<file path="config.mk">
export PLATFORM = ihp-sg13g2
export DESIGN_NAME = i_type_alu
export DESIGN_NICKNAME = d
export VERILOG_FILES = /design/src/rtl/i_type_alu.sv
export SDC_FILE = /design/constraint.sdc
export NUM_CORES = 1
export LEC_CHECK = 0
export BUFFER_PORTS_ARGS = -buffer_cell sg13g2_buf_1
export CAP_MARGIN = 15
export CORE_UTILIZATION = 30
export DETAILED_ROUTE_END_ITERATION = 6
export SYNTH_ARGS = -nofsm -noshare
export SYNTH_HDL_FRONTEND = slang
export SYNTH_SLANG_ARGS = --single-unit
</file>
<file path="constraint.sdc">
create_clock -name clk -period 4.35 [get_ports clk]
set_clock_uncertainty 0.2 [all_clocks]
set_input_delay 0.435 -clock clk [delete_from_list [all_inputs] [get_ports clk]]
set_output_delay 0.435 -clock clk [all_outputs]
set_load 0.005 [all_outputs]
</file>
<file path="src/rtl/i_type_alu.sv">
// Single-cycle RV32I register-immediate ALU with a registered result.
// Only funct3 and instr[30] steer the operation; every other instruction field is ignored.
module i_type_alu (
    input  logic               clk,
    input  logic               rst_n,
    input  logic        [31:0] instr,
    input  logic signed [31:0] in1,
    input  logic signed [31:0] imm,
    input  logic               in_valid,
    output logic signed [31:0] out,
    output logic               out_valid
);

    typedef enum logic [3:0] {
        OP_ADD,
        OP_SLT,
        OP_SLTU,
        OP_XOR,
        OP_OR,
        OP_AND,
        OP_SLL,
        OP_SRL,
        OP_SRA
    } op_t;

    logic        [2:0]  funct3;
    logic               shift_arith;
    logic        [4:0]  shamt;
    op_t                op;
    logic signed [31:0] result;
    logic               unused_instr_bits;

    assign funct3      = instr[14:12];
    assign shift_arith = instr[30];
    assign shamt       = imm[4:0];

    // Opcode, rd, rs1 and the remaining funct7 bits are deliberately not decoded.
    assign unused_instr_bits = ^{instr[31], instr[29:15], instr[11:0]};

    always_comb begin
        op = OP_ADD;
        case (funct3)
            3'b000:  op = OP_ADD;
            3'b010:  op = OP_SLT;
            3'b011:  op = OP_SLTU;
            3'b100:  op = OP_XOR;
            3'b110:  op = OP_OR;
            3'b111:  op = OP_AND;
            3'b001:  op = OP_SLL;
            3'b101:  op = shift_arith ? OP_SRA : OP_SRL;
            default: op = OP_ADD;
        endcase
    end

    // Compare results are zero-extended to a full word (0 or 1).
    always_comb begin
        result = '0;
        case (op)
            OP_ADD:  result = in1 + imm;
            OP_SLT:  result = {31'd0, (in1 < imm)};
            OP_SLTU: result = {31'd0, ($unsigned(in1) < $unsigned(imm))};
            OP_XOR:  result = in1 ^ imm;
            OP_OR:   result = in1 | imm;
            OP_AND:  result = in1 & imm;
            OP_SLL:  result = in1 << shamt;
            OP_SRL:  result = in1 >> shamt;
            OP_SRA:  result = in1 >>> shamt;
            default: result = '0;
        endcase
    end

    always_ff @(posedge clk or negedge rst_n) begin
        if (!rst_n) begin
            out       <= '0;
            out_valid <= 1'b0;
        end else begin
            out_valid <= in_valid;
            if (in_valid) begin
                out <= result;
            end
        end
    end

endmodule

</file>
# == Yosys cells after proc, flatten, opt, wreduce, memory -nomap -nowiden ==
# Cells that the tools add are included.
# Widths: inputs -> output; s select.
# word_totals
output_inout_bits,33
regBits,33
in_bits,99
wordCells,31
# op_classes
reduce_logical,2
bitwise,3
mux,3
shifts,3
eq_ne,15
n_addsub,1
magnitude_cmp,2
# ops
operator,count
$pmux 32 s9,1
$lt 32x32->1,2
$add 32x32->32,1
$and 32x32->32,1
$or 32x32->32,1
$pmux 4 s8,1
$shl 32x5->32,1
$shr 32x5->32,1
$sshr 32x5->32,1
$xor 32x32->32,1
$eq 4x3->1 const B,4
$eq 3x3->1 const B,4
$eq 4x2->1 const B,2
$eq 3x2->1 const B,2
$eq 4x1->1 const B,1
$eq 4x4->1 const B,1
$logic_not 4->1,1
$mux 4,1
$eq 3x1->1 const B,1
$logic_not 3->1,1

# == Logic depth before layout (Yosys ltp) ==
# Gate-level depths: netlist (run 1).
# depth
depth_word,4
mapped_depth,16

# == Worst setup path after synthesis (run 1) ==
# No wires, ideal clock.
# synth_path
path_type,input-to-reg
startpoint,input imm[0]
endpoint,register out[30]
path_buffers,4
t_required_ns,4.011
path_slack_ns,1.909
cell_stages,15
arrival_time_ns,2.102
cell_sequence,buf_4 > a21o_1 > a221oi_1 > a221oi_1 > a221oi_1 > buf_4 > a221oi_1 > a21o_1 > buf_4 > nand3_1 > buf_8 > nand4_1 > a22oi_1 > mux2_1 > a221oi_1
# synth_via
elab_chain_cells,2
# synth_rtl
element,line_no,rtl
"start, declared",8,"input logic signed [31:0] imm,"
$add 32x32->32 (tied with other cells),59,OP_ADD: result = in1 + imm;
$pmux 32 s9 (*),58,case (op)
"end signal, assigned",79,out <= result;
"end, declared",10,"output logic signed [31:0] out,"
# Every way passes the cells marked *; elsewhere a longest branch is shown, timed or not.
# A chain may end at the register's enable or synchronous reset.

# == Final worst setup path (run 1) ==
# layout_path
startpoint,input imm[0]
endpoint,register out[0]
# layout_via
elab_chain_cells,2
# layout_rtl
element,line_no
$add 32x32->32 (tied with other cells),59
$pmux 32 s9 (*),58
# Marks and branches as above.

==> metrics.csv, run 1 <==
metric;value;unit
busiest_layer;Metal2;
clk_latency;0.17;ns
synth_top_area_cell;mux2_1;
worstPathArrival;3.13;ns
viasPerCell;6.985;
cts_tree;built;
p_per_area;89.75;mW/mm²
synth.most_common_cell;a21oi_1;
antenna_cells;0;
use_metal3;13.99;%
rsz0062_at_grt;false;
postCtsSetupBuffers;0;
reg2reg_to;out[21];
max_slew_margin;80.27;%
pin_count;132;
first_iter_violations;621;
synthCells;1220;
initial_core_util;30.39;%
root_buffer;buf_8;
cts.clk_slew.worst_paths;0.03;ns
hold_viol_final;0;
synth.top_cell.area_share;15.84;%
grt_pass1_vias;9075;
n_fill_cell;3282;
cp-start-kind;input pin;
cts_buffers;9;
slew_viol_final;0;
layout-drive-gt1-share;0.8246;%
final-seq-area;0.001617;mm²
finalCritPeriodShare;75.47;%
post-place-cells;1318;
syn_to_final_growth;6.169;%
power_switching;480.4;µW
multi_input_area;0.01114;mm²
synth.area.top_cells;mux2_1 16%, dfrbpq_1 11%, a21oi_1 8.6%;
grt_usage;8.532;%
grt_pass1_wl;63890;µm
die_area;0.06381;mm²
synth_ff_type;dfrbpq_1;
use_metal2;20.37;%
synth_area_per_cell;11.64;µm²
worst_pin_slew;0.4947;ns
post_cts_resized;0;
fmax;0.3046;GHz
synth_warnings;1;
leakagePower;2.008;µW
p_clk_share;18.5;%
rr_startpoint;out[21];
min_delay_path_depth;2;
worstHoldStart;out[19];
crit_start;imm[0];
rows;57;
ff2ff_setup_slack;3.57;ns
ys_ff_latch;33;
p_int;871.3;µW
layoutNonFillerInstCount;1334;
n_tap_cell;0;
grt_max_degree;9;
dr.pass1.iters;4;
fin_crit;3.283;ns
status;completed;
worst-path-max-fanout;8;
grtUsagemetal4;0.4457;%
pwr-share-seq;34.5;%
core_area;0.04675;mm²
r2r_cells;2;
ys_seq_area_share;11.38;%
syn_area;0.01421;mm²
syn-num-nets;1319;
h-tree-depth;3;
power_frac_comb;47.0;%
vias;9318;
synth_common_cells;134 x a21oi_1, 133 x nand2_1, 130 x o21ai_1;
place_hpwl;36410;µm
place_congestion;0.5389;
holdBufCountCts;0;
min_to;out[19];
holdCritPathClass;reg2reg;
wl;42280;µm
clkSinkCount;33;
worstPathRequired;4.20;ns
antenna_found_initial;0;
netlist-cell-type-count;32;
place.port_buffers;103;
drv_fanout;0;
cap_violations;0;
ir_drop;1859;µV
die_h;252.6;µm
gr-total-overflow;0;
avgRoutedWirePerCell;31.70;µm
setup.worst_path.class;in2reg;
tns;0;ns
final_nets;1428;
drc_errors;0;
fp.dieW;252.6;µm
swShare;35.49;%
endpoint_kind;register;
ant_nets;0;
clock_path_buffers;2;
setup_violations;0;
-- cell families after synthesis --
family	Yosys count	synth area share [%]
xor gates and xnor gates	46	4.700
muxes	151	23.08
and+or+nand+nor	445	26.48
buffers and inverters	202	10.22
AOI/OAI and AO/OA	343	24.15
DFF	33	11.38
-- worst max-delay path by stage --
stage	endpoint	slack [ns]	cells past startpoint
floorplan	out[30]	1.91	15
global placement	out[0]	1.06	18
detailed placement	out[0]	0.98	18
CTS	out[0]	1.17	18
global route	out[0]	0.93	18
finish	out[0]	1.07	18
-- layout by cell type, fill, tap and decap left out, types with 37 or more instances in the layout --
cell type,instances
nand2b_1,37
mux2_1,124
a21oi_1,134
inv_1,62
nand3_1,38
buf_1,245
nand2_1,133
o21ai_1,130
nor2_1,90
nor3_1,40
-- worst max-delay path, cell delays in order --
cell	delay, ns
buf_1	0.13
buf_1	0.19
buf_1	0.21
buf_1	0.24
buf_1	0.22
buf_1	0.19
buf_1	0.20
nor2b_1	0.08
a21oi_1	0.15
o21ai_1	0.15
mux2_1	0.17
mux2_1	0.15
nand2_1	0.05
o21ai_1	0.07
a21oi_1	0.17
nand2_1	0.09
a21oi_1	0.14
nor3_1	0.07
-- per-layer routing --
| metal | share of wire, % | wire (µm) |
|---|---|---|
| Metal2 | 47 | 19750 |
| Metal3 | 46 | 19460 |
| Metal5 | 0.35 | 147 |
| Metal4 | 6.9 | 2929 |
-- through the flow --
stage	utilization [%]	setup slack, ns	hold WS [ns]	instance area (µm²)	total power [µW]
CTS	32.27	1.167	0.08817	15080	1352
floorplan	-	1.909	0.07414	14210	912.5
global route	32.27	0.9330	0.1039	15080	1436
detailed placement	31.73	0.9823	0.08036	14830	1099
global placement	31.73	1.055	0.07928	14830	1091
finish	32.27	1.067	0.08387	15080	1354
-- flip-flops by register name, summed over array words and instances, names as in the netlist --
register	count
out	32
out_valid	1
-- cell type report --
cell class | count | share of cell area (%)
Multi-Input combinational cell | 985 | 73.85
Sequential cell | 33 | 10.72
Inverter | 55 | 1.985
Clock buffer | 9 | 1.407
Timing Repair Buffer | 245 | 11.79
Clock inverter | 7 | 0.2526
-- power groups by stage --
stage,Combinational [µW],Sequential [µW],Clock [µW]
after floorplan,442,471,0
after global placement,621,470,0
after detailed placement,627,472,0
after CTS,630,469,254
after global routing,699,471,265
final,636,468,250
Note: power is estimated with default switching activity, not from simulation.
==> run 2: changes to the inputs <==
==> constraint.sdc (replaced) <==
create_clock -name clk -period 3.1 [get_ports clk]
set_clock_uncertainty 0.2 [all_clocks]
set_input_delay 0.31 -clock clk [delete_from_list [all_inputs] [get_ports clk]]
set_output_delay 0.31 -clock clk [all_outputs]
set_load 0.005 [all_outputs]
==> run 2 against run 1 <==
Clock-buffer cell count unchanged; first-iteration DRC count increased by 42%; via count increased by 0.89%; global-route usage increased by 0.10 points; worst setup slack got worse by 0.71 ns; highest routed layer unchanged.
==> metrics.csv, run 2 (synthesis results as in run 1) <==
metric;value;unit
grtUsagemetal4;0.4457;%
vias;9401;
final_cell_mix;256 x buf_1, 134 x a21oi_1, 133 x nand2_1;
syn_to_final_growth;7.114;%
die_h;252.6;µm
layout-drive-gt1-share;1.258;%
use_metal2;20.78;%
final_nets;1445;
cts.clk_slew.worst_paths;0.03;ns
cp-start-kind;input pin;
layout_commonest_cell;buf_1;
post_cts_resized;0;
r2r_cells;2;
endpoint_kind;register;
leakagePower;2.005;µW
fp.dieW;252.6;µm
place.port_buffers;103;
reg2reg_to;out[21];
ant_nets;0;
dr.pass1.iters;4;
die_area;0.06381;mm²
place_hpwl;37070;µm
cp_common_cell;buf_1;
gr-total-overflow;0;
fmax;0.3639;GHz
grt_usage;8.632;%
rr_startpoint;out[21];
grt_pass1_wl;64190;µm
cap_violations;0;
drc_errors;0;
crit_path_end;out[26];
setup.worst_path.class;in2reg;
clock_path_buffers;2;
busiest_layer;Metal2;
grt_pass1_vias;9105;
reg_top3;out x32, out_valid x1;
holdBufCountCts;0;
cts_buffers;9;
clk_latency;0.17;ns
antenna_cells;0;
status;completed;
layoutNonFillerInstCount;1351;
top_register;out;
root_buffer;buf_8;
cts_tree;built;
worstPathArrival;2.59;ns
first_iter_violations;883;
max_stage_delay;0.25;ns
ff2ff_setup_slack;2.40;ns
avgRoutedWirePerCell;31.83;µm
finalCritPeriodShare;88.64;%
worst_pin_slew;0.5993;ns
setup_violations;0;
fin_crit;2.748;ns
worstPathCellList;buf_1, buf_1, buf_1, buf_1, buf_1, nor2b_1, a21oi_1, mux2_1, a21oi_1, o21ai_1, o21ai_1, mux2_1, or3_1, a21oi_1, a21oi_1;
viasPerCell;6.959;
tns;0;ns
max_slew_margin;76.10;%
rows;57;
postCtsSetupBuffers;0;
use_metal3;14.02;%
wl;43000;µm
place_congestion;0.5676;
post-place-cells;1335;
cpMaxStageDelayCell;buf_1;
drv_fanout;0;
clkSinkCount;33;
pin_count;132;
crit_start;imm[0];
holdCritPathClass;reg2reg;
antenna_found_initial;0;
n_tap_cell;0;
p_per_area;125.1;mW/mm²
rsz0062_at_grt;false;
core_area;0.04675;mm²
ir_drop;1768;µV
worstPathRequired;2.95;ns
h-tree-depth;3;
slew_viol_final;0;
initial_core_util;30.39;%
largest_reg_flops;32;
worst-path-max-fanout;8;
grt_max_degree;9;
hold_viol_final;0;
[run 2: cell count changes in the layout (fill, tap and decap cells not counted)]
cell | before | now
buf_1 | 245 | 256
buf_2 | 0 | 6
[run 2: worst min-delay path by stage]
stage / startpoint / endpoint / slack, ns / cells past startpoint
final: out[19] / out[19] / 0.08 / 2
after global routing: out[23] / out[23] / 0.10 / 2
after CTS: out[19] / out[19] / 0.09 / 2
after detailed placement: out[19] / out[19] / 0.08 / 2
after global placement: out[19] / out[19] / 0.08 / 2
after floorplan: out[19] / out[19] / 0.07 / 2
[run 2: cell type report]
class | count | area (µm²)
inverter | 55 | 299.4
clock inverter | 7 | 38.10
multi-input combinational | 985 | 11140
clock buffer | 9 | 212.3
sequential | 33 | 1617
fill | 3291 | 31530
timing repair buffer | 262 | 1912
[run 2: per-layer routing]
metal / up-vias / wire (µm)
Metal2: 4390 / 19910
Metal1: 4578 / -
Metal3: 420 / 19910
Metal5: - / 121
Metal4: 13 / 3056
[run 2: report_power, final]
part / internal [µW] / total (µW) / switching [µW]
Sequential: 639 / 656 / 16.6
Combinational: 369 / 903 / 534
Clock: 219 / 346 / 125
[run 2: per-stage QoR]
step | utilization, % | total power [µW] | area [µm²] | setup slack, ns | hold slack [ns]
2_1_floorplan | - | 1280 | 14210 | 0.7843 | 0.07414
3_3_place_gp | 32.02 | 1538 | 14970 | 0.2095 | 0.08022
3_5_place_dp | 32.02 | 1550 | 14970 | 0.1720 | 0.08141
4_1_cts | 32.55 | 1901 | 15220 | 0.3604 | 0.08895
5_1_grt | 32.55 | 2023 | 15220 | 0.1848 | 0.1043
6_report | 32.55 | 1904 | 15220 | 0.3521 | 0.08398
[run 2: critical path: cells and delay by family]
kind | cells | cell delay (ns)
multiplexers | 2 | 0.29
AO/OA/AOI/OAI | 6 | 0.71
buffers and inverters | 5 | 1.07
AND/OR/NAND/NOR | 2 | 0.22
==> run 3: changes to the inputs <==
--- a/config.mk
+++ b/config.mk
@@ -7,8 +7,9 @@
 export LEC_CHECK = 0
 export BUFFER_PORTS_ARGS = -buffer_cell sg13g2_buf_1
 export CAP_MARGIN = 15
-export CORE_UTILIZATION = 30
+export CORE_UTILIZATION = 55
 export DETAILED_ROUTE_END_ITERATION = 6
+export PLACE_DENSITY = 0.76
 export SYNTH_ARGS = -nofsm -noshare
 export SYNTH_HDL_FRONTEND = slang
 export SYNTH_SLANG_ARGS = --single-unit
==> run 3 against run 2 <==
Register-to-register slack worse by 0.10 ns; non-clock buffer count is 13 lower; critical path depth is 2 lower; critical path type unchanged; largest power group unchanged; die area is 40% lower.
==> metrics.csv, run 3 (synthesis results as in run 1) <==
metric;value;unit
p_per_area;125.8;mW/mm²
postCtsSetupBuffers;0;
n_fill_cell;1535;
clkSinkCount;33;
place.port_buffers;103;
final_nets;1432;
worstPathArrival;2.44;ns
setup.worst_path.class;in2reg;
cts.clk_slew.worst_paths;0.03;ns
reg2reg_to;out[21];
crit_buf_inv;2;
final-seq-area;0.001617;mm²
r2r_cells;2;
worst_pin_slew;0.4716;ns
ir_drop;1385;µV
wl;39120;µm
worst-path-stages;13;
finalCritPeriodShare;83.81;%
max_slew_margin;81.19;%
top_register;out;
die_h;195.7;µm
drc_errors;0;
worstPathRequired;2.94;ns
post-route-util;59.40;%
clock_path_buffers;2;
die_area;0.03831;mm²
gr-total-overflow;0;
cts_buffers;9;
place_congestion;0.6128;
initial_core_util;55.82;%
syn_to_final_growth;6.424;%
vias;9380;
cp-start-kind;input pin;
crit_family;compound AO/OA/AOI/OAI gates;
multi_input_area;0.01114;mm²
fp.dieW;195.7;µm
cts_tree;built;
rr_startpoint;out[21];
holdCritPathClass;reg2reg;
core_area;0.02545;mm²
max_stage_delay;0.30;ns
slew_viol_final;0;
pin_count;132;
rows;42;
leakagePower;0.6956;µW
ff2ff_setup_slack;2.30;ns
status;completed;
endpoint_kind;register;
n_tap_cell;0;
place_hpwl;33100;µm
dr.pass1.iters;5;
cpMaxStageDelayCell;a221oi_1;
tns;0;ns
layout-drive-gt1-share;1.121;%
drv_fanout;0;
crit_path_end;out[28];
setup_violations;0;
final_cell_mix;245 x buf_1, 134 x a21oi_1, 133 x nand2_1;
antenna_found_initial;0;
largest_reg_flops;32;
ant_nets;0;
post_cts_resized;0;
rsz0062_at_grt;false;
reg_top3;out x32, out_valid x1;
fin_area;0.01512;mm²
hold_viol_final;0;
grt_max_degree;9;
worstPathCellList;buf_1, a21o_1, a221oi_1, a221oi_1, a221oi_1, a221oi_1, a21o_1, nand3_1, buf_1, nand3_1, and4_1, a21oi_1, nor4_2;
holdBufCountCts;0;
fin_crit;2.598;ns
fmax;0.3849;GHz
avgRoutedWirePerCell;29.24;µm
cap_violations;0;
grt_pass1_vias;9003;
clk_latency;0.17;ns
first_iter_violations;905;
worst-path-max-fanout;8;
root_buffer;buf_8;
antenna_cells;0;
viasPerCell;7.010;
grt_usage;13.30;%
worstHoldStart;out[19];
cp_common_cell;a221oi_1;
grt_pass1_wl;59770;µm
layout_commonest_cell;buf_1;
h-tree-depth;3;
dpl_cell_area;0.01487;mm²
crit_start;imm[0];
## run 3: area by class of cell
class                           count  area share (%)
Clock buffer                        9           1.404
Clock inverter                      7          0.2520
Inverter                           55           1.980
Multi-Input combinational cell    985           73.67
Sequential cell                    33           10.69
Timing Repair Buffer              249           12.00
## run 3: where the power goes
| part | switching (µW) | internal, µW |
|---|---|---|
| combinational | 528 | 366 |
| clock | 132 | 220 |
| sequential | 17.3 | 639 |
## run 3: metal layers
metal	share of wire [%]	wire [µm]	track usage [%]
Metal3	47	18310	22.07
Metal2	44	17300	31.60
Metal4	8.4	3282	0.6139
Metal5	0.58	226	0
## run 3: through the flow
step / std cells / total power (µW) / worst slack [ns] / hold WS (ns)
2_1_floorplan: 1220 / 1280 / 0.7843 / 0.07414
3_3_place_gp: 1322 / 1514 / 0.3879 / 0.07907
3_5_place_dp: 1322 / 1530 / 0.3590 / 0.08063
4_1_cts: 1338 / 1886 / 0.5487 / 0.08875
5_1_grt: 1338 / 2002 / 0.3530 / 0.1060
6_report: 1338 / 1902 / 0.5019 / 0.08472
## run 3: tightest hold or removal path, stage by stage (launching register included)
cell and delay [ns]:
dfrbpq_1 0.17, inv_1 0.03, a21oi_1 0.05
## run 3: how the worst min path moves through the flow
| stage | end | depth (start not counted) |
|---|---|---|
| final | out[19] | 2 |
| after global routing | out[6] | 2 |
| after CTS | out[19] | 2 |
| after detailed placement | out[19] | 2 |
| after global placement | out[19] | 2 |
| after floorplan | out[19] | 2 |
